Note: the PDK is modified. The flow below ran on ASAP7 with modified .lib files, in which the cells' delays, pin capacitances and power were randomly rescaled. The results are therefore not those of the original ASAP7. The other PDK files (.lef, .gds, wire RC) are unchanged.

[config.mk]
export PLATFORM = asap7
export DESIGN_NAME = converter_sequencer
export DESIGN_NICKNAME = d
export VERILOG_FILES = /design/src/rtl/seq_pkg.sv /design/src/rtl/ol_carrier.sv /design/src/rtl/converter_sequencer.sv
export SDC_FILE = /design/constraint.sdc
export NUM_CORES = 1
export LEC_CHECK = 0
export BC_NLDM_LIB_FILES = /design/modified/asap7sc7p5t_AO_RVT_FF_nldm_211120.lib /design/modified/asap7sc7p5t_INVBUF_RVT_FF_nldm_220122.lib /design/modified/asap7sc7p5t_OA_RVT_FF_nldm_211120.lib /design/modified/asap7sc7p5t_SIMPLE_RVT_FF_nldm_211120.lib /design/modified/asap7sc7p5t_SEQ_RVT_FF_nldm_220123.lib
export BUFFER_PORTS_ARGS = -buffer_cell BUFx3_ASAP7_75t_R
export CAP_MARGIN = 20
export CORE_MARGIN = 1
export CORE_UTILIZATION = 30
export CORNER = BC
export CTS_BUF_LIST = BUFx8_ASAP7_75t_R BUFx16f_ASAP7_75t_R
export DETAILED_ROUTE_END_ITERATION = 10
export MAX_ROUTING_LAYER = M5
export PLACE_DENSITY = 0.46
export SLEW_MARGIN = 20
export SYNTH_ARGS = -nofsm -noshare
export SYNTH_HDL_FRONTEND = slang
export SYNTH_HIERARCHICAL = 1
export SYNTH_MINIMUM_KEEP_SIZE = 0
export SYNTH_SLANG_ARGS = --single-unit
[constraint.sdc]
# times in ps, capacitances in fF
create_clock -name i_clock -period 300 [get_ports i_clock]
set_clock_uncertainty 5 [all_clocks]
set_input_delay 15 -clock i_clock [delete_from_list [all_inputs] [get_ports i_clock]]
set_output_delay 15 -clock i_clock [all_outputs]
set_load 1 [all_outputs]
[src/rtl/seq_pkg.sv]
// Shared definitions for the converter start-up / hand-over / shutdown sequencer.
package seq_pkg;

  typedef enum logic [2:0] {
    IDLE      = 3'd0,
    SOFTSTART = 3'd1,
    HANDOVER  = 3'd2,
    RUN       = 3'd3,
    STOP      = 3'd4,
    FAULT     = 3'd5
  } seq_state_t;

  // Bit positions inside the latched fault code
  localparam int FLT_ADA = 0;
  localparam int FLT_ADB = 1;
  localparam int FLT_HO  = 2;

  function automatic int imax(input int a, input int b);
    return (a > b) ? a : b;
  endfunction

  // States in which the bridge switches and the ADC flags are monitored
  function automatic logic is_active(input seq_state_t s);
    return (s == SOFTSTART) || (s == HANDOVER) || (s == RUN);
  endfunction

endpackage

[src/rtl/ol_carrier.sv]
// Open-loop carrier: square wave with a half-period of CLK_DIV_OL clocks.
// restart forces counter 0 and carrier high on the next edge. carrier_next
// is the value the carrier will take after the coming edge, so the owner can
// register it into its own output flop without adding a clock of latency.
module ol_carrier #(
  parameter int CLK_DIV_OL = 1000
) (
  input  logic clk,
  input  logic restart,
  output logic carrier,
  output logic carrier_next,
  output logic period_done
);

  localparam int CW = $clog2(CLK_DIV_OL) + 1;

  logic [CW-1:0] cnt_reg;
  logic          carrier_reg;
  logic          wrap;

  assign wrap         = (cnt_reg >= CW'(CLK_DIV_OL - 1));
  assign carrier      = carrier_reg;
  assign carrier_next = restart ? 1'b1 : (carrier_reg ^ wrap);
  // A low-to-high toggle completes one full carrier period
  assign period_done  = !restart && wrap && !carrier_reg;

  // Half-period counter with carrier toggle on wrap
  always_ff @(posedge clk) begin
    if (restart) begin
      cnt_reg     <= '0;
      carrier_reg <= 1'b1;
    end else begin
      carrier_reg <= carrier_reg ^ wrap;
      cnt_reg     <= wrap ? '0 : cnt_reg + CW'(1);
    end
  end

endmodule

[src/rtl/converter_sequencer.sv]
// Resonant converter sequencer: soft-start on an open-loop carrier, glitch-free
// hand-over to the closed-loop sigma, orderly stop, latched faults.
// Optional build macro SEQ_OR_FILTER_EN: ADC out-of-range flags must stay high
// for OR_FILTER consecutive clocks before they trip (otherwise one clock trips).
module converter_sequencer
  import seq_pkg::*;
#(
  parameter int CLK_DIV_OL        = 1000,
  parameter int SOFTSTART_PERIODS = 256,
  parameter int HANDOVER_TMO      = 4096,
  parameter int STOP_CYCLES       = 200,
  parameter int OR_FILTER         = 16
) (
  input  logic       i_clock,
  input  logic       i_RESET,
  input  logic       i_enable,
  input  logic       i_sigma_cl,
  input  logic       i_ada_or,
  input  logic       i_adb_or,
  input  logic       i_fault_clear,
  output logic       o_sigma,
  output logic       o_gate_en,
  output logic [2:0] o_state,
  output logic       o_fault,
  output logic [2:0] o_fault_code
);

  localparam int MAXP = imax(imax(imax(SOFTSTART_PERIODS, HANDOVER_TMO),
                                  imax(STOP_CYCLES, OR_FILTER)), CLK_DIV_OL);
  localparam int CW = $clog2(MAXP) + 1;
  localparam logic [CW-1:0] CNT_MAX = '1;

  // True when the counter is on its last clock before reaching limit
  function automatic logic at_last(input logic [CW-1:0] cnt, input int limit);
    return (int'(cnt) + 1) >= limit;
  endfunction

  seq_state_t    state_reg, state_next;
  logic [CW-1:0] period_cnt_reg, period_cnt_next;
  logic [CW-1:0] dwell_cnt_reg, dwell_cnt_next;
  logic          sigma_reg, sigma_next;
  logic          gate_en_reg, gate_en_next;
  logic          fault_reg, fault_next;
  logic [2:0]    code_reg, code_next;
  logic          carrier, carrier_next, period_done, restart;
  logic          active, trip;
  logic [1:0]    or_flag, or_trip;

  // Carrier restarts whenever the bridge is not running open-loop
  assign restart = i_RESET || !((state_reg == SOFTSTART) || (state_reg == HANDOVER));
  assign active  = is_active(state_reg);
  assign or_flag = {i_adb_or, i_ada_or};
  assign trip    = |or_trip;

  ol_carrier #(.CLK_DIV_OL(CLK_DIV_OL)) u_carrier (
    .clk          (i_clock),
    .restart      (restart),
    .carrier      (carrier),
    .carrier_next (carrier_next),
    .period_done  (period_done)
  );

  generate
    for (genvar gi = 0; gi < 2; gi++) begin : g_or
`ifdef SEQ_OR_FILTER_EN
      logic [CW-1:0] run_reg;
      // Consecutive out-of-range clocks, only while monitored
      always_ff @(posedge i_clock) begin
        if (i_RESET || !active || !or_flag[gi]) run_reg <= '0;
        else if (run_reg != CNT_MAX)            run_reg <= run_reg + CW'(1);
      end
      assign or_trip[gi] = active && or_flag[gi] && at_last(run_reg, OR_FILTER);
`else
      assign or_trip[gi] = active && or_flag[gi];
`endif
    end
  endgenerate

  // Next state, counters and registered output values
  always_comb begin
    state_next      = state_reg;
    code_next       = code_reg;
    period_cnt_next = '0;
    dwell_cnt_next  = '0;
    gate_en_next    = 1'b0;
    sigma_next      = 1'b0;
    fault_next      = 1'b0;

    case (state_reg)
      IDLE:
        if (i_enable) state_next = SOFTSTART;
      SOFTSTART, HANDOVER, RUN: begin
        if (trip) begin
          state_next         = FAULT;
          code_next[FLT_ADA] = or_trip[FLT_ADA];
          code_next[FLT_ADB] = or_trip[FLT_ADB];
        end else if (!i_enable) begin
          state_next = STOP;
        end else if (state_reg == SOFTSTART) begin
          if (period_done && at_last(period_cnt_reg, SOFTSTART_PERIODS))
            state_next = HANDOVER;
        end else if (state_reg == HANDOVER) begin
          // Equal values make the switch-over invisible on o_sigma
          if (i_sigma_cl == carrier) begin
            state_next = RUN;
          end else if (at_last(dwell_cnt_reg, HANDOVER_TMO)) begin
            state_next        = FAULT;
            code_next[FLT_HO] = 1'b1;
          end
        end
      end
      STOP:
        if (at_last(dwell_cnt_reg, STOP_CYCLES)) state_next = IDLE;
      FAULT:
        if (i_fault_clear && !i_enable) begin
          state_next = IDLE;
          code_next  = '0;
        end
      default:
        state_next = IDLE;
    endcase

    if (state_reg == SOFTSTART)
      period_cnt_next = (period_done && period_cnt_reg != CNT_MAX)
                        ? period_cnt_reg + CW'(1) : period_cnt_reg;

    if (state_next == state_reg && dwell_cnt_reg != CNT_MAX)
      dwell_cnt_next = dwell_cnt_reg + CW'(1);
    else if (state_next == state_reg)
      dwell_cnt_next = dwell_cnt_reg;

    gate_en_next = is_active(state_next);
    fault_next   = (state_next == FAULT);
    case (state_next)
      SOFTSTART, HANDOVER: sigma_next = carrier_next;
      RUN:                 sigma_next = i_sigma_cl;
      default:             sigma_next = 1'b0;
    endcase
  end

  // State and output registers
  always_ff @(posedge i_clock) begin
    if (i_RESET) begin
      state_reg      <= IDLE;
      period_cnt_reg <= '0;
      dwell_cnt_reg  <= '0;
      sigma_reg      <= 1'b0;
      gate_en_reg    <= 1'b0;
      fault_reg      <= 1'b0;
      code_reg       <= '0;
    end else begin
      state_reg      <= state_next;
      period_cnt_reg <= period_cnt_next;
      dwell_cnt_reg  <= dwell_cnt_next;
      sigma_reg      <= sigma_next;
      gate_en_reg    <= gate_en_next;
      fault_reg      <= fault_next;
      code_reg       <= code_next;
    end
  end

  assign o_state      = state_reg;
  assign o_sigma      = sigma_reg;
  assign o_gate_en    = gate_en_reg;
  assign o_fault      = fault_reg;
  assign o_fault_code = code_reg;

endmodule

[asap7_excerpts/config.mk]
# Excerpt of asap7/config.mk
# The design's config.mk overrides what is set with ?=.
export DONT_USE_CELLS          = *x1p*_ASAP7* *xp*_ASAP7*
export DONT_USE_CELLS          += SDF* ICG*
export PLACE_DENSITY ?= 0.60
export MIN_ROUTING_LAYER       ?= M2
export MIN_CLK_ROUTING_LAYER   ?= M4
export MAX_ROUTING_LAYER       ?= M7
[asap7_excerpts/tech.lef]
# Excerpt of asap7/lef/asap7_tech_1x_201209.lef
LAYER M2
  TYPE ROUTING ;
  DIRECTION HORIZONTAL ;
  WIDTH 0.018 ;
  PITCH 0.045 0.036 ;
END M2
LAYER M3
  TYPE ROUTING ;
  DIRECTION VERTICAL ;
  PITCH 0.036 ;
  WIDTH 0.018 ;
END M3
LAYER M4
  TYPE ROUTING ;
  DIRECTION HORIZONTAL ;
  PITCH 0.048 ;
  WIDTH 0.024 ;
END M4
LAYER M5
  TYPE ROUTING ;
  DIRECTION VERTICAL ;
  PITCH 0.048 ;
  WIDTH 0.024 ;
END M5
LAYER M6
  TYPE ROUTING ;
  DIRECTION HORIZONTAL ;
  PITCH 0.064 ;
  WIDTH 0.032 ;
END M6
LAYER M7
  TYPE ROUTING ;
  DIRECTION VERTICAL ;
  PITCH 0.064 ;
  WIDTH 0.032 ;
  TYPE ROUTING ;
  DIRECTION VERTICAL ;
END M7
# Excerpt of asap7/lef/asap7sc7p5t_28_R_1x_220121a.lef
SITE asap7sc7p5t
  CLASS CORE ;
  SIZE 0.054 BY 0.270 ;
END asap7sc7p5t
[asap7_excerpts/setRC.tcl]
# Excerpt of asap7/setRC.tcl
# kohm/um and fF/um, for estimates until the routed wires are extracted.
set_layer_rc -layer M2 -resistance 4.62311E-02 -capacitance 1.84542E-01
set_layer_rc -layer M3 -resistance 3.63251E-02 -capacitance 1.53955E-01
set_layer_rc -layer M4 -resistance 2.03083E-02 -capacitance 1.89434E-01
set_layer_rc -layer M5 -resistance 1.93005E-02 -capacitance 1.71593E-01
set_layer_rc -layer M6 -resistance 1.18619E-02 -capacitance 1.76146E-01
set_layer_rc -layer M7 -resistance 1.25311E-02 -capacitance 1.47030E-01
set_wire_rc -signal -resistance 3.23151E-02 -capacitance 1.73323E-01
set_wire_rc -clock -resistance 5.13971E-02 -capacitance 1.44549E-01
[asap7_excerpts/modified/cells.lib]
/* modified .lib: these are not the original PDK's values */
/* An excerpt, not the whole library; the values are the modified ones that the flow read. It holds,
   for a selection of cell families, the type with the most instances after synthesis of run 1. It
   also covers part of the worst setup path after layout of run 1. Some of that path's arcs have
   their delay table, with only the index points near the path's slews and loads. The other tables
   are samples, cut to their first index points. All files have the units and conditions of the
   first. Everything else is left out. */
/* /design/modified/asap7sc7p5t_AO_RVT_FF_nldm_211120.lib (modified) */
library (asap7sc7p5t_AO_RVT_FF_nldm_211120) {
  delay_model : table_lookup;
  capacitive_load_unit (1,ff);
  leakage_power_unit : "1pW";
  time_unit : "1ps";
  voltage_unit : "1V";
  nom_voltage : 0.77;
  lu_table_template (delay_template_7x7_x1) {
    variable_1 : input_net_transition;
    variable_2 : total_output_net_capacitance;
  }
  cell (AO21x1_ASAP7_75t_R) {
    area : 0.08748;
    pin (Y) {
      direction : output;
      function : "(A1 * A2) + (B)";
      max_capacitance : 46.08;
      timing () {
        related_pin : "A1";
        timing_sense : positive_unate;
        timing_type : combinational;
        cell_fall (delay_template_7x7_x1) {
          index_1 ("10, 20, 40");
          index_2 ("5.76, 11.52");
          values ( \
            "18.3354, 26.9173", \
            "20.1957, 28.7841", \
            "23.0619, 31.6797" \
          );
        }
      }
    }
    pin (A1) {
      direction : input;
      capacitance : 0.576607;
      rise_capacitance : 0.576607;
      fall_capacitance : 0.568785;
    }
    pin (A2) {
      direction : input;
      capacitance : 0.589781;
      rise_capacitance : 0.589781;
      fall_capacitance : 0.589621;
    }
    pin (B) {
      direction : input;
      capacitance : 0.590051;
      rise_capacitance : 0.582941;
      fall_capacitance : 0.590051;
    }
  }
  cell (AOI211x1_ASAP7_75t_R) {
    area : 0.17496;
    leakage_power () {
      value : 62.7474;
    }
    pin (Y) {
      direction : output;
      function : "(!A1 * !B * !C) + (!A2 * !B * !C)";
      max_capacitance : 46.08;
    }
    pin (A1) {
      direction : input;
      capacitance : 0.851666;
      rise_capacitance : 0.843603;
      fall_capacitance : 0.851666;
    }
    pin (A2) {
      direction : input;
      capacitance : 0.92721;
      rise_capacitance : 0.912504;
      fall_capacitance : 0.92721;
    }
    pin (B) {
      direction : input;
      capacitance : 0.906818;
      rise_capacitance : 0.891649;
      fall_capacitance : 0.906818;
    }
    pin (C) {
      direction : input;
      capacitance : 0.985502;
      rise_capacitance : 0.985502;
      fall_capacitance : 0.983968;
    }
  }
}
/* /design/modified/asap7sc7p5t_INVBUF_RVT_FF_nldm_220122.lib (modified) */
library (asap7sc7p5t_INVBUF_RVT_FF_nldm_211120) {
  lu_table_template (delay_template_7x7_x1) {
    variable_1 : input_net_transition;
    variable_2 : total_output_net_capacitance;
  }
  cell (BUFx2_ASAP7_75t_R) {
    area : 0.0729;
    leakage_power () {
      value : 160.91;
    }
    pin (Y) {
      direction : output;
      function : "A";
      max_capacitance : 92.16;
      timing () {
        related_pin : "A";
        timing_sense : positive_unate;
        timing_type : combinational;
        cell_rise (delay_template_7x7_x1) {
          index_1 ("5, 10, 20");
          index_2 ("1.44, 2.88");
          values ( \
            "8.9831, 10.6021", \
            "10.0625, 11.6773", \
            "11.9754, 13.5801" \
          );
        }
      }
    }
    pin (A) {
      direction : input;
      capacitance : 0.646287;
      rise_capacitance : 0.646287;
      fall_capacitance : 0.645911;
    }
  }
  cell (INVx1_ASAP7_75t_R) {
    area : 0.04374;
    leakage_power () {
      value : 83.1713;
    }
    pin (Y) {
      direction : output;
      function : "!A";
      max_capacitance : 46.08;
      timing () {
        related_pin : "A";
        timing_sense : negative_unate;
        timing_type : combinational;
        cell_fall (delay_template_7x7_x1) {
          index_1 ("10, 20, 40");
          index_2 ("1.44, 2.88, 5.76");
          values ( \
            "5.95253, 8.52727, 13.4809", \
            "7.62015, 10.7692, 15.9369", \
            "9.76253, 14.0207, 20.4374" \
          );
        }
      }
    }
    pin (A) {
      direction : input;
      capacitance : 0.526461;
      rise_capacitance : 0.526432;
      fall_capacitance : 0.526461;
    }
  }
}
/* /design/modified/asap7sc7p5t_OA_RVT_FF_nldm_211120.lib (modified) */
library (asap7sc7p5t_OA_RVT_FF_nldm_211120) {
  lu_table_template (delay_template_7x7_x1) {
    variable_1 : input_net_transition;
    variable_2 : total_output_net_capacitance;
  }
  power_lut_template (power_template_7x7_x1) {
    variable_1 : input_transition_time;
    variable_2 : total_output_net_capacitance;
  }
  cell (OA21x2_ASAP7_75t_R) {
    area : 0.10206;
    pin (Y) {
      direction : output;
      function : "(A1 * B) + (A2 * B)";
      max_capacitance : 92.16;
      timing () {
        related_pin : "A2";
        timing_sense : positive_unate;
        timing_type : combinational;
        cell_fall (delay_template_7x7_x1) {
          index_1 ("10, 20, 40");
          index_2 ("1.44, 2.88, 5.76");
          values ( \
            "18.8365, 21.3436, 25.5871", \
            "21.9264, 24.4456, 28.6794", \
            "26.7576, 29.3818, 33.7181" \
          );
        }
      }
    }
    pin (A1) {
      direction : input;
      capacitance : 0.469951;
      rise_capacitance : 0.463691;
      fall_capacitance : 0.469951;
    }
    pin (A2) {
      direction : input;
      capacitance : 0.492852;
      rise_capacitance : 0.492852;
      fall_capacitance : 0.4928;
    }
    pin (B) {
      direction : input;
      capacitance : 0.483604;
      rise_capacitance : 0.483604;
      fall_capacitance : 0.478232;
    }
  }
  cell (OAI21x1_ASAP7_75t_R) {
    area : 0.11664;
    leakage_power () {
      value : 124.541;
    }
    pin (Y) {
      direction : output;
      function : "(!A1 * !A2) + (!B)";
      max_capacitance : 46.08;
      internal_power () {
        related_pin : "B";
        when : "(!A1 * A2)";
        rise_power (power_template_7x7_x1) {
          index_1 ("5, 10, 20");
          index_2 ("0.72, 1.44");
          values ( \
            "0.511097, 0.52098", \
            "0.499257, 0.505221", \
            "0.499399, 0.503924" \
          );
        }
      }
    }
    pin (A1) {
      direction : input;
      capacitance : 0.9418;
      rise_capacitance : 0.9418;
      fall_capacitance : 0.930939;
    }
    pin (A2) {
      direction : input;
      capacitance : 0.819979;
      rise_capacitance : 0.818984;
      fall_capacitance : 0.819979;
    }
    pin (B) {
      direction : input;
      capacitance : 1.04796;
      rise_capacitance : 1.04749;
      fall_capacitance : 1.04796;
    }
  }
}
/* /design/modified/asap7sc7p5t_SIMPLE_RVT_FF_nldm_211120.lib (modified) */
library (asap7sc7p5t_SIMPLE_RVT_FF_nldm_250407) {
  lu_table_template (delay_template_7x7) {
    variable_1 : input_net_transition;
    variable_2 : total_output_net_capacitance;
  }
  power_lut_template (power_template_7x7) {
    variable_1 : input_transition_time;
    variable_2 : total_output_net_capacitance;
  }
  cell (AND2x2_ASAP7_75t_R) {
    area : 0.08748;
    cell_leakage_power : 127.945;
    leakage_power () {
      value : 127.945;
    }
    pin (Y) {
      direction : output;
      function : "(A * B)";
      max_capacitance : 92.16;
      timing () {
        related_pin : "A";
        timing_sense : positive_unate;
        timing_type : combinational;
        cell_rise (delay_template_7x7) {
          index_1 ("5, 10");
          index_2 ("1.44, 2.88, 5.76");
          values ( \
            "10.7017, 12.5341, 15.6951", \
            "11.416, 13.2467, 16.4035" \
          );
        }
      }
    }
    pin (A) {
      direction : input;
      capacitance : 0.616424;
      rise_capacitance : 0.616424;
      fall_capacitance : 0.604117;
    }
    pin (B) {
      direction : input;
      capacitance : 0.628942;
      rise_capacitance : 0.627992;
      fall_capacitance : 0.628942;
    }
  }
  cell (NAND2x1_ASAP7_75t_R) {
    area : 0.08748;
    cell_leakage_power : 92.0087;
    leakage_power () {
      value : 92.0087;
    }
    pin (Y) {
      direction : output;
      function : "(!A) + (!B)";
      max_capacitance : 46.08;
      timing () {
        related_pin : "A";
        timing_sense : negative_unate;
        timing_type : combinational;
        cell_rise (delay_template_7x7) {
          index_1 ("5, 10");
          index_2 ("0.72, 1.44");
          values ( \
            "4.88561, 6.14704", \
            "5.91821, 7.18717" \
          );
        }
      }
    }
    pin (A) {
      direction : input;
      capacitance : 0.873974;
      rise_capacitance : 0.873974;
      fall_capacitance : 0.846701;
    }
    pin (B) {
      direction : input;
      capacitance : 0.875246;
      rise_capacitance : 0.873941;
      fall_capacitance : 0.875246;
    }
  }
  cell (NOR2x1_ASAP7_75t_R) {
    area : 0.08748;
    cell_leakage_power : 57.3411;
    leakage_power () {
      value : 57.3411;
    }
    pin (Y) {
      direction : output;
      function : "(!A * !B)";
      max_capacitance : 46.08;
      timing () {
        related_pin : "A";
        timing_sense : negative_unate;
        timing_type : combinational;
        cell_rise (delay_template_7x7) {
          index_1 ("5, 10");
          index_2 ("0.72, 1.44");
          values ( \
            "6.0407, 7.72253", \
            "7.12574, 8.86125" \
          );
        }
      }
    }
    pin (A) {
      direction : input;
      capacitance : 0.936918;
      rise_capacitance : 0.905365;
      fall_capacitance : 0.936918;
    }
    pin (B) {
      direction : input;
      capacitance : 0.949603;
      rise_capacitance : 0.949603;
      fall_capacitance : 0.947918;
    }
  }
  cell (OR3x1_ASAP7_75t_R) {
    area : 0.08748;
    cell_leakage_power : 129.596;
    leakage_power () {
      value : 129.596;
    }
    pin (Y) {
      direction : output;
      function : "(A) + (B) + (C)";
      max_capacitance : 46.08;
    }
    pin (A) {
      direction : input;
      capacitance : 0.581789;
      rise_capacitance : 0.581789;
      fall_capacitance : 0.580696;
    }
    pin (B) {
      direction : input;
      capacitance : 0.545736;
      rise_capacitance : 0.535299;
      fall_capacitance : 0.545736;
    }
    pin (C) {
      direction : input;
      capacitance : 0.575179;
      rise_capacitance : 0.563515;
      fall_capacitance : 0.575179;
    }
  }
  cell (OR4x2_ASAP7_75t_R) {
    area : 0.11664;
    pin (Y) {
      direction : output;
      function : "(A) + (B) + (C) + (D)";
      max_capacitance : 92.16;
      timing () {
        related_pin : "D";
        timing_sense : positive_unate;
        timing_type : combinational;
        cell_fall (delay_template_7x7) {
          index_1 ("5, 10");
          index_2 ("1.44, 2.88");
          values ( \
            "20.2267, 22.3251", \
            "20.7434, 22.8411" \
          );
        }
      }
    }
    pin (A) {
      direction : input;
      capacitance : 0.584688;
      rise_capacitance : 0.584688;
      fall_capacitance : 0.583666;
    }
    pin (B) {
      direction : input;
      capacitance : 0.546433;
      rise_capacitance : 0.536023;
      fall_capacitance : 0.546433;
    }
    pin (C) {
      direction : input;
      capacitance : 0.544398;
      rise_capacitance : 0.533543;
      fall_capacitance : 0.544398;
    }
    pin (D) {
      direction : input;
      capacitance : 0.560446;
      rise_capacitance : 0.548252;
      fall_capacitance : 0.560446;
    }
  }
  cell (TIELOx1_ASAP7_75t_R) {
    area : 0.04374;
    cell_leakage_power : 2.25279;
    leakage_power () {
      value : 2.25279;
    }
    pin (L) {
      direction : output;
      function : "0";
    }
  }
  cell (XOR2x2_ASAP7_75t_R) {
    area : 0.16038;
    cell_leakage_power : 258.661;
    leakage_power () {
      value : 258.661;
    }
    pin (Y) {
      direction : output;
      function : "(A * !B) + (!A * B)";
      max_capacitance : 92.16;
      timing () {
        related_pin : "A";
        timing_sense : non_unate;
        timing_type : combinational;
        cell_rise (delay_template_7x7) {
          index_1 ("5, 10, 20");
          index_2 ("1.44, 2.88, 5.76");
          values ( \
            "17.1338, 19.0513, 22.3156", \
            "18.2221, 20.1427, 23.4064", \
            "20.1149, 22.0372, 25.3028" \
          );
        }
      }
      internal_power () {
        related_pin : "B";
        rise_power (power_template_7x7) {
          index_1 ("5, 10");
          index_2 ("1.44, 2.88, 5.76");
          values ( \
            "1.68026, 1.6978, 1.72676", \
            "1.66435, 1.68544, 1.70835" \
          );
        }
      }
    }
    pin (A) {
      direction : input;
      capacitance : 0.926118;
      rise_capacitance : 0.854409;
      fall_capacitance : 0.926118;
    }
    pin (B) {
      direction : input;
      capacitance : 1.00602;
      rise_capacitance : 1.00602;
      fall_capacitance : 0.999936;
    }
  }
}
/* /design/modified/asap7sc7p5t_SEQ_RVT_FF_nldm_220123.lib (modified) */
library (asap7sc7p5t_SEQ_RVT_FF_nldm_220123) {
  lu_table_template (delay_template_7x7) {
    variable_1 : input_net_transition;
    variable_2 : total_output_net_capacitance;
  }
  power_lut_template (passive_power_template_7x1) {
    variable_1 : input_transition_time;
  }
  cell (DFFHQNx1_ASAP7_75t_R) {
    area : 0.2916;
    leakage_power () {
      value : 217.005;
    }
    pin (QN) {
      direction : output;
      function : "IQN";
      max_capacitance : 46.08;
      timing () {
        related_pin : "CLK";
        timing_sense : non_unate;
        timing_type : rising_edge;
        cell_fall (delay_template_7x7) {
          index_1 ("5, 10");
          index_2 ("5.76, 11.52");
          values ( \
            "46.3915, 59.9869", \
            "47.7977, 61.3795" \
          );
        }
      }
    }
    pin (CLK) {
      direction : input;
      capacitance : 0.568991;
      rise_capacitance : 0.564019;
      fall_capacitance : 0.568991;
      internal_power () {
        when : "(!D * !QN)";
        fall_power (passive_power_template_7x1) {
          index_1 ("5, 10");
          values ( \
            "0.846728, 0.839893" \
          );
        }
      }
    }
    pin (D) {
      direction : input;
      capacitance : 0.677272;
      rise_capacitance : 0.677272;
      fall_capacitance : 0.674989;
    }
    ff (IQN,IQNN) {
      clocked_on : "CLK";
      next_state : "!D";
    }
  }
}
(results with the modified .lib)
# Use of the excerpt's cells after synthesis of run 1
[synth_cell_usage]
columns = ["lib_cell", "count", "area_um2"]
rows = [
  ["DFFHQNx1", 47, 13.705],
  ["INVx1", 23, 1.006],
  ["AND2x2", 19, 1.662],
  ["OAI21x1", 17, 1.983],
  ["OR3x1", 17, 1.487],
  ["XOR2x2", 16, 2.566],
  ["OA21x2", 13, 1.327],
  ["BUFx2", 11, 0.802],
  ["NAND2x1", 10, 0.875],
  ["NOR2x1", 8, 0.700],
  ["AOI211x1", 4, 0.700],
  ["AO21x1", 4, 0.350],
  ["OR4x2", 3, 0.350],
  ["TIELOx1", 1, 0.044],
  ["other types (18)", 79, 9.040],
  ["all cells", 272, 36.596],
]

# Slew, load and delay along the final worst setup path of run 1
# Extracted parasitics: loads include the wires, and delays are computed at the effective capacitance, not at the whole load.
[layout_path_start]
path_type = "register -> register"
launch_clk_at_ps = 25.8
[layout_path_arcs]
columns = ["lib_cell", "arc", "edge_in_out", "input_wire_delay_ps", "input_transition_ps", "load_cap_fF", "cell_delay_ps", "t_out_ps"]
rows = [
  ["DFFHQNx1", "CLK to QN", "rise to fall", 0.0, 9.3, 5.85, 47.6, 73.4],
  ["OR3x1", "A to Y", "fall to fall", 0.3, 36.5, 5.01, 24.3, 98.0],
  ["AO21x1", "A1 to Y", "fall to fall", 0.4, 20.0, 9.08, 24.5, 122.8],
  ["AOI211x1", "A2 to Y", "fall to rise", 0.6, 32.6, 2.65, 13.6, 137.0],
  ["INVx1", "A to Y", "rise to fall", 0.2, 21.3, 3.88, 12.7, 149.8],
  ["OA21x2", "A2 to Y", "fall to fall", 0.3, 18.0, 0.60, 19.8, 169.9],
  ["OR4x1", "D to Y", "fall to fall", 0.0, 6.2, 1.30, 17.9, 187.8],
  ["OR4x2", "D to Y", "fall to fall", 0.1, 8.4, 0.43, 19.1, 207.1],
  ["OA211x2", "C to Y", "fall to fall", 0.0, 5.8, 9.31, 40.0, 247.1],
  ["OA21x2", "B to Y", "fall to fall", 1.7, 34.0, 0.75, 19.9, 268.8],
]
[layout_path_end]
arrival_ps = 268.8
required_ps = 316.6
slack_ps = 47.7

(results with the modified .lib)
==> run_results.csv, run 1 <==
group,metric,value,unit
outcome,status,"completed",
pwr,p_sw,125.5,uW
pwr,ir_drop,0.006879,V
sta,drv_slew,0,
placed_design,routabilityCongestion,0.5069,
critical_path,r2r-end,"dwell_cnt_reg[5]",
critical_path,rr_worst_depth,9,
critical_path,critical-path-top-delay-family,"compound AO/OA/AOI/OAI gates",
critical_path,cp.depth,9,
critical_path,crit_buf_inv,1,
critical_path,cp_common_cell,"OA21x2",
pwr,intPower,445.8,uW
floorplan,fp.dieH,13.04,microns
routing,wl_m3,281,microns
placed_design,port_buffers,15,
sta,fin_crit,252.3,ps
critical_path,path_class,"reg2reg",
synthesis,syn-num-nets,279,
sta,finalSetupTns,0,ps
finish,final_common_cell,"DFFHQNx1",
hold_path,hold_path_class,"in2reg",
critical_path,cp_max_fo,13,
global_route,grt_max_degree,14,
synthesis,synth-seq-area-share,37.45,%
critical_path,reg2reg_slack,48,ps
critical_path,timing.rr.start,"u_carrier/cnt_reg[0]",
pwr,pwr-share-comb,15.0,%
routing,m2Wirelength,264,microns
synthesis,synthDistinctLibCells,32,
finish,synthToLayoutAreaGrowth,10.52,%
clock_tree,ctsLongestPathBuffers,2,
sta,fmax,3964,MHz
routing,wl_per_cell,1.630,microns
clock_tree,cts_buffers,5,
synthesis,ys_seq_elements,47,
synthesis,synthesis.area,36.60,sq um
finish,multi_input_area,20.66,sq um
clock_tree,cts_setup_buffers,0,
pwr,clkPwrFrac,33.0,%
global_route,overflow,0,
sta,hold_ws,2.378,ps
routing,first_iter_violations,57,
hold_path,min_from,"i_ada_or",
finish,diodes,0,
pwr,powerDensity,14130,nW/um^2
sta,max_slew_margin,86.15,%
global_route,grt_pass1_wl,1.023,mm
routing,vias_per_cell,6.307,
sta,min_period_over_period,84.08,%
finish,nFillCells,551,
floorplan,dieWidth,13.04,microns
sta,setup_viol,0,
clock_tree,clock-sinks,47,
critical_path,startpoint_type,"register",
clock_tree,insertion_delay,27,ps
floorplan,io_pins,16,
finish,drive_above_1_share,34.74,%
critical_path,arrival,269,ps
sta,rsz0062_at_grt,"false",
clock_tree,htree_levels,2,
pwr,p_sw_share,21.96,%
critical_path,crit_chain,"OR3x1 -> AO21x1 -> AOI211x1 -> INVx1 -> OA21x2 -> OR4x1 -> OR4x2 -> OA211x2 -> OA21x2",
critical_path,crit_path_end_kind,"register",
synthesis,syn_avg_cell_area,0.1345,sq um
clock_tree,cts_tree,"built",
routing,wl,595,microns
critical_path,critPathMaxStageDelay,48,ps
hold_path,whs_endpoint,"o_fault_code[0]",
critical_path,cp.required,317,ps
routing,vias,2302,
finish,regArea,13.71,sq um
pwr,leakage,37.92,nW
clock_tree,cts_root_buf,"BUFx8",
run,cap_violations,0,
floorplan,start_util,30.76,%
synthesis,netlist_instances,272,
floorplan,core,119.0,sq um
pwr,p_seq_share,52.0,%
finish,final_cell_mix,"DFFHQNx1, INVx1, AND2x2",
hold_path,whs_path_depth,4,
routing,ant_nets,0,
clock_tree,cts.clk_slew.worst_paths,10,ps
placed_design,hpwl,427.6,microns
routing,wl_m4,35,microns
routing,drcViolationCount,0,
routing,top_layer,"M5",
finish,nets,293,
sta,hold_viol_final,0,
floorplan,die_area,170.1,sq um
global_route,grt_pass1_vias,2240,
synthesis,yosysWarnings,33,
sta,worstMarginPinSlew,44.33,ps
critical_path,cp_slowest_cell,"DFFHQNx1",
floorplan,std_cell_rows,40,
routing,drt-pass1-iter-count,4,
global_route,grt_use_total,6.022,%
repair_timing:
| item | 4_1_cts | 5_1_grt |
|---|---|---|
| endpoints found under the hold margin | 4 | 0 |
| hold buffers | 4 | 0 |
| resized for setup | 0 | 0 |
area by class of cell:
| cell class | instances | share of cell area [%] |
|---|---|---|
| multi-input cells | 187 | 51.08 |
| flip-flops and latches | 47 | 33.89 |
| well taps | 80 | 5.768 |
| repair buffers | 21 | 4.398 |
| inverters | 23 | 2.487 |
| clock buffers | 5 | 2.163 |
| clock inverters | 1 | 0.1081 |
| tie cells | 1 | 0.1081 |
routing by layer:
| metal | vias up | global-route usage [%] |
|---|---|---|
| M1 | 985 | - |
| M5 | 0 | 1.697 |
| M4 | 9 | 1.333 |
| M6 | 0 | - |
| M3 | 64 | 8.897 |
| M2 | 1244 | 10.70 |
| M7 | - | - |
worst reg2reg max path, stage by stage (launching register included):
cell	delay [ps]
DFFHQNx1	48
OR3x1	25
AO21x1	25
AOI211x1	14
INVx1	13
OA21x2	20
OR4x1	18
OR4x2	19
OA211x2	40
OA21x2	22
cells in the mapped netlist, drive strengths merged:
cell type | n | area share (%)
INV | 23 | 2.7
AO21 | 4 | 0.96
AND2 | 19 | 4.5
NOR3 | 4 | 1.8
AND5 | 3 | 0.96
AND4 | 9 | 2.5
AO32 | 1 | 0.32
NAND2 | 10 | 2.4
AO211 | 1 | 0.64
DFFHQN | 47 | 37
OAI21 | 17 | 5.4
OAI22 | 2 | 0.80
OR3 | 19 | 4.8
OR2 | 6 | 1.5
BUF | 14 | 3.2
AO31 | 1 | 0.64
OA21 | 13 | 3.6
OA211 | 8 | 2.5
AND3 | 15 | 3.6
TIELO | 1 | 0.12
OR5 | 6 | 1.9
AOI21 | 3 | 0.96
OR4 | 14 | 4.0
XNOR2 | 4 | 1.8
NOR2 | 8 | 1.9
AOI211 | 4 | 1.9
XOR2 | 16 | 7.0
power by group through the flow:
stage               registers [mW]  clock network (mW)  logic [mW]
global placement             0.305                   0      0.0851
CTS                          0.298               0.192      0.0866
finish                       0.297               0.188      0.0855
detailed placement           0.305                   0      0.0848
floorplan                    0.304                   0      0.0701
global route                 0.298               0.199      0.0904
worst max path at each step:
| stage | startpoint | to | slack [ps] |
|---|---|---|---|
| 5_1_grt | u_carrier/cnt_reg[0] | dwell_cnt_reg[5] | 39 |
| 6_report | u_carrier/cnt_reg[0] | dwell_cnt_reg[5] | 48 |
| 3_3_place_gp | u_carrier/cnt_reg[0] | dwell_cnt_reg[0] | 48 |
| 4_1_cts | u_carrier/cnt_reg[0] | dwell_cnt_reg[5] | 46 |
| 2_1_floorplan | u_carrier/cnt_reg[0] | dwell_cnt_reg[0] | 61 |
| 3_5_place_dp | u_carrier/cnt_reg[0] | dwell_cnt_reg[0] | 45 |
per-stage QoR:
stage	utilization, %	instance area [sq um]	instances	total power [mW]	setup WS, ps
2_1_floorplan	-	36.60	272	0.3739	60.74
3_3_place_gp	32.98	39.23	355	0.3902	47.72
3_5_place_dp	32.98	39.23	355	0.3897	44.73
4_1_cts	34.00	40.44	365	0.5767	45.85
5_1_grt	34.00	40.44	365	0.5872	38.81
6_report	34.00	40.44	365	0.5713	47.75
kinds of logic after synthesis:
family	count (synthesis)	share of synthesized area, %
and+or+nand+nor	113	29.88
AOI/OAI and AO/OA	54	17.81
DFF	47	37.45
buffers and inverters	37	5.976
xor gates and xnor gates	20	8.765
other	1	0.1195
Power figures use the tool's default switching activity.
==> inputs of run 2 (changes only) <==
clock period = 250 ps   (was 300 ps; I/O delays follow)
(results with the modified .lib)
==> run_results.csv, run 2 (synthesis results as in run 1) <==
group,metric,value,unit
clock_tree,cts_tree,"built",
critical_path,arrival,253,ps
placed_design,routabilityCongestion,0.5139,
floorplan,start_util,30.76,%
sta,finalSetupTns,0,ps
run,cap_violations,0,
clock_tree,cts_root_buf,"BUFx8",
global_route,grt_max_degree,15,
floorplan,fp.dieH,13.04,microns
routing,first_iter_violations,51,
clock_tree,ctsLongestPathBuffers,2,
clock_tree,cts_resized,0,
hold_path,whs_path_depth,4,
sta,drv_slew,0,
sta,fmax,4267,MHz
routing,ant_nets,0,
pwr,p_sw,163.7,uW
pwr,powerDensity,16970,nW/um^2
routing,drt-pass1-iter-count,3,
floorplan,die_area,170.1,sq um
sta,hold_viol_final,0,
hold_path,hold_path_class,"in2reg",
finish,drive_above_1_share,39.54,%
critical_path,rr_worst_depth,10,
critical_path,crit_chain,"INVx1 -> AND3x1 -> OAI21x1 -> AOI211x1 -> INVx1 -> OA21x2 -> OR4x1 -> OR4x2 -> OA211x2 -> OA21x2",
sta,worstMarginPinSlew,44.27,ps
sta,setup_viol,0,
clock_tree,insertion_delay,27,ps
hold_path,min_from,"i_RESET",
pwr,clkPwrFrac,34.2,%
pwr,leakage,42.50,nW
clock_tree,cts_setup_buffers,0,
pwr,p_sw_share,22.83,%
critical_path,reg2reg_slack,16,ps
critical_path,path_class,"reg2reg",
placed_design,dp_cells,372,
routing,vias_per_cell,6.189,
pwr,pwr-share-comb,16.3,%
finish,final_cell_mix,"DFFHQNx1, BUFx3, INVx1, AND2x2",
critical_path,timing.rr.start,"o_state[1]",
finish,nets,312,
critical_path,cp_slowest_cell,"DFFHQNx1",
routing,vias,2389,
clock_tree,cts_hold_buf,6,
floorplan,std_cell_rows,40,
floorplan,io_pins,16,
critical_path,critPathMaxStageDelay,45,ps
clock_tree,cts.clk_slew.worst_paths,10,ps
floorplan,core,119.0,sq um
routing,wl,631,microns
finish,stdcell_count,386,
finish,nFillCells,603,
sta,min_period_over_period,93.75,%
finish,final_common_cell,"DFFHQNx1",
hold_path,whs_endpoint,"o_state[0]",
routing,wl_per_cell,1.635,microns
finish,synthToLayoutAreaGrowth,15.46,%
routing,drcViolationCount,0,
critical_path,startpoint_type,"register",
global_route,grt_pass1_vias,2336,
critical_path,r2r-end,"dwell_cnt_reg[6]",
global_route,overflow,0,
finish,diodes,0,
outcome,status,"completed",
sta,rsz0062_at_grt,"false",
pwr,power.total,716.8,uW
placed_design,hpwl,464.4,microns
critical_path,cp_max_fo,13,
global_route,grt_use_total,6.464,%
pwr,ir_drop,0.008094,V
critical_path,crit_buf_inv,2,
global_route,grt_pass1_wl,1.073,mm
clock_tree,clock-sinks,47,
clock_tree,htree_levels,2,
critical_path,cp.required,268,ps
clock_tree,cts_buffers,5,
placed_design,port_buffers,15,
sta,fin_crit,234.4,ps
floorplan,dieWidth,13.04,microns
critical_path,critical-path-top-delay-family,"compound AO/OA/AOI/OAI gates",
critical_path,crit_path_end_kind,"register",
pwr,intPower,553.1,uW
sta,max_slew_margin,86.17,%
pwr,p_seq_share,49.5,%
[run 2: cell count changes in the layout (fill, tap and decap cells not counted), sizes merged]
cell  delta
BUF     +19
INV      +2
[run 2: how the worst max path moves through the flow]
| stage | from | endpoint | cells past startpoint |
|---|---|---|---|
| after floorplan | u_carrier/cnt_reg[0] | dwell_cnt_reg[0] | 11 |
| after CTS | o_state[1] | dwell_cnt_reg[5] | 10 |
| final | o_state[1] | dwell_cnt_reg[6] | 10 |
| after global placement | o_state[1] | dwell_cnt_reg[0] | 10 |
| after detailed placement | o_state[1] | dwell_cnt_reg[0] | 10 |
| after global routing | o_state[1] | dwell_cnt_reg[6] | 10 |
[run 2: cell type report]
| class | count | area, sq um | share of cell area (%) |
|---|---|---|---|
| flip-flops and latches | 47 | 13.71 | 32.44 |
| multi-input cells | 187 | 20.66 | 48.90 |
| inverters | 23 | 1.006 | 2.381 |
| repair buffers | 40 | 3.412 | 8.075 |
| tie cells | 1 | 0.04374 | 0.1035 |
| clock buffers | 5 | 0.8748 | 2.070 |
| clock inverters | 3 | 0.2187 | 0.5176 |
| well taps | 80 | 2.333 | 5.521 |
[run 2: per-stage QoR]
stage | cell area [sq um] | util, % | setup WS (ps) | hold WS, ps
detailed placement | 40.72 | 34.23 | 12.56 | 14.55
finish | 42.25 | 35.51 | 15.62 | 3.006
global placement | 40.72 | 34.23 | 15.68 | 14.84
global route | 42.25 | 35.51 | 8.386 | 2.229
floorplan | 36.60 | - | 10.74 | 4.050
CTS | 42.25 | 35.51 | 14.61 | 2.131
[run 2: power groups by stage]
stage	clock [mW]	sequential, mW	combinational (mW)
global placement	0	0.365	0.116
floorplan	0	0.365	0.0841
finish	0.245	0.355	0.117
CTS	0.251	0.355	0.118
detailed placement	0	0.365	0.115
global route	0.259	0.355	0.123
[run 2: per-layer routing]
layer  routed length (microns)  global-route usage, %  share of wire, %
M5                          16                  2.115               2.5
M6                           0                      -                 0
M2                         283                  11.59                45
M4                          32                  1.571               5.1
M7                           0                      -                 0
M3                         297                  9.134                47
[run 2: worst min-delay path: cells and delay by family]
kind	cells	cell delay, ps
buffers and inverters	3	25
AND/OR/NAND/NOR	1	7
==> inputs of run 3 (changes only) <==
CELL_PAD_IN_SITES_DETAIL_PLACEMENT = 0   (was unset)
CELL_PAD_IN_SITES_GLOBAL_PLACEMENT = 1   (was unset)
PLACE_DENSITY = 0.54   (was 0.46)
(results with the modified .lib)
==> run_results.csv, run 3 (synthesis results as in run 1) <==
group,metric,value,unit
outcome,status,"completed",
clock_tree,cts_buffers,5,
clock_tree,cts_resized,0,
floorplan,std_cell_rows,40,
finish,multi_input_area,20.66,sq um
floorplan,start_util,30.76,%
finish,final_cell_mix,"DFFHQNx1, BUFx3, INVx1, AND2x2",
finish,nFillCells,584,
sta,rsz0062_at_grt,"false",
floorplan,fp.dieH,13.04,microns
floorplan,dieWidth,13.04,microns
sta,setup_viol,0,
routing,ant_nets,0,
finish,final_cell_area,42.47,sq um
clock_tree,htree_levels,2,
pwr,p_sw_share,21.66,%
sta,min_period_over_period,94.21,%
placed_design,hpwl,464,microns
pwr,clkPwrFrac,38.2,%
critical_path,crit_path_end_kind,"register",
floorplan,die_area,170.1,sq um
placed_design,port_buffers,15,
floorplan,io_pins,16,
placed_design,dp_cells,372,
clock_tree,clock-sinks,47,
pwr,powerDensity,18010,nW/um^2
clock_tree,cts_root_buf,"BUFx8",
pwr,p_seq_share,46.4,%
hold_path,min_from,"i_RESET",
critical_path,startpoint_type,"register",
pwr,pwr-share-comb,15.4,%
routing,drt-pass1-iter-count,3,
critical_path,timing.rr.start,"o_state[1]",
global_route,overflow,0,
hold_path,whs_path_depth,4,
sta,worstMarginPinSlew,45.64,ps
clock_tree,cts.clk_slew.worst_paths,11,ps
global_route,grt_pass1_wl,1.071,mm
finish,regArea,13.71,sq um
critical_path,reg2reg_slack,14,ps
finish,final_common_cell,"DFFHQNx1",
hold_path,whs_endpoint,"o_state[0]",
pwr,power.total,764.9,uW
sta,hold_viol_final,0,
sta,drv_slew,0,
clock_tree,ctsLongestPathBuffers,2,
clock_tree,insertion_delay,27,ps
routing,vias,2398,
critical_path,cp.required,268,ps
clock_tree,cts_hold_buf,6,
sta,fin_crit,235.5,ps
critical_path,cp_max_fo,13,
finish,stdcell_count,386,
pwr,intPower,599.1,uW
routing,vias_per_cell,6.212,
sta,fmax,4246,MHz
clock_tree,cts_setup_buffers,0,
clock_tree,cts_tree,"built",
finish,diodes,0,
pwr,ir_drop,0.007223,V
critical_path,r2r-end,"dwell_cnt_reg[5]",
routing,wl,635,microns
placed_design,routabilityCongestion,0.5193,
routing,first_iter_violations,65,
critical_path,rr_worst_depth,10,
finish,nets,312,
placed_design,place_area,40.72,sq um
finish,drive_above_1_share,39.22,%
global_route,grt_use_total,6.439,%
global_route,grt_max_degree,15,
sta,max_slew_margin,85.74,%
global_route,grt_pass1_vias,2289,
finish,synthToLayoutAreaGrowth,16.06,%
floorplan,core,119.0,sq um
critical_path,path_class,"reg2reg",
pwr,leakage,42.89,nW
pwr,p_sw,165.7,uW
hold_path,hold_path_class,"in2reg",
sta,finalSetupTns,0,ps
critical_path,arrival,253,ps
routing,drcViolationCount,0,
routing,wl_per_cell,1.645,microns
run,cap_violations,0,
==> run 3: cell types whose count changed in the layout (fill, tap and decap cells not counted), sizes merged <==
cell,change
BUF,+1
INV,-1
==> run 3: critical path: stages, from the launching register on <==
cell	delay, ps
DFFHQNx1	45
INVx1	11
AND3x1	16
OAI21x1	10
AOI211x1	12
INVx1	13
OA21x2	20
OR4x1	18
OR4x2	19
OA211x2	39
OA21x2	20
==> run 3: power groups by stage <==
stage	logic (mW)	clock network [mW]	registers (mW)
detailed placement	0.116	0	0.364
CTS	0.119	0.298	0.355
floorplan	0.0841	0	0.365
finish	0.118	0.292	0.355
global route	0.124	0.306	0.355
global placement	0.117	0	0.365
==> run 3: worst max-delay path by stage <==
stage                               startpoint                 to  slack, ps  cells past startpoint
after global placement              o_state[1]   dwell_cnt_reg[0]         16                     10
after CTS                           o_state[1]   dwell_cnt_reg[6]         14                     10
after floorplan           u_carrier/cnt_reg[0]   dwell_cnt_reg[0]         11                     11
after global routing                o_state[1]  dwell_cnt_reg[10]          7                     10
after detailed placement            o_state[1]   dwell_cnt_reg[0]         13                     10
final                               o_state[1]   dwell_cnt_reg[5]         14                     10
==> run 3: final cells by class <==
cell class	instances	area share, %
repair buffers	40	8.033
clock buffers	6	2.815
well taps	80	5.493
inverters	23	2.369
flip-flops and latches	47	32.27
clock inverters	2	0.2746
tie cells	1	0.1030
multi-input cells	187	48.64
==> run 3: metrics by stage <==
step	setup WS [ps]	hold slack, ps	util (%)
2_1_floorplan	10.74	4.050	-
3_3_place_gp	15.65	15.15	34.23
3_5_place_dp	12.76	15.04	34.23
4_1_cts	14.38	2.392	35.70
5_1_grt	7.375	2.891	35.70
6_report	14.47	3.008	35.70
==> run 3: layer usage <==
metal	GRT usage, %	vias up	routed length (microns)
M1	-	1025	-
M2	11.67	1309	283
M3	9.189	50	305
M4	1.571	14	30
M5	1.844	0	16
M6	-	0	0
M7	-	-	0
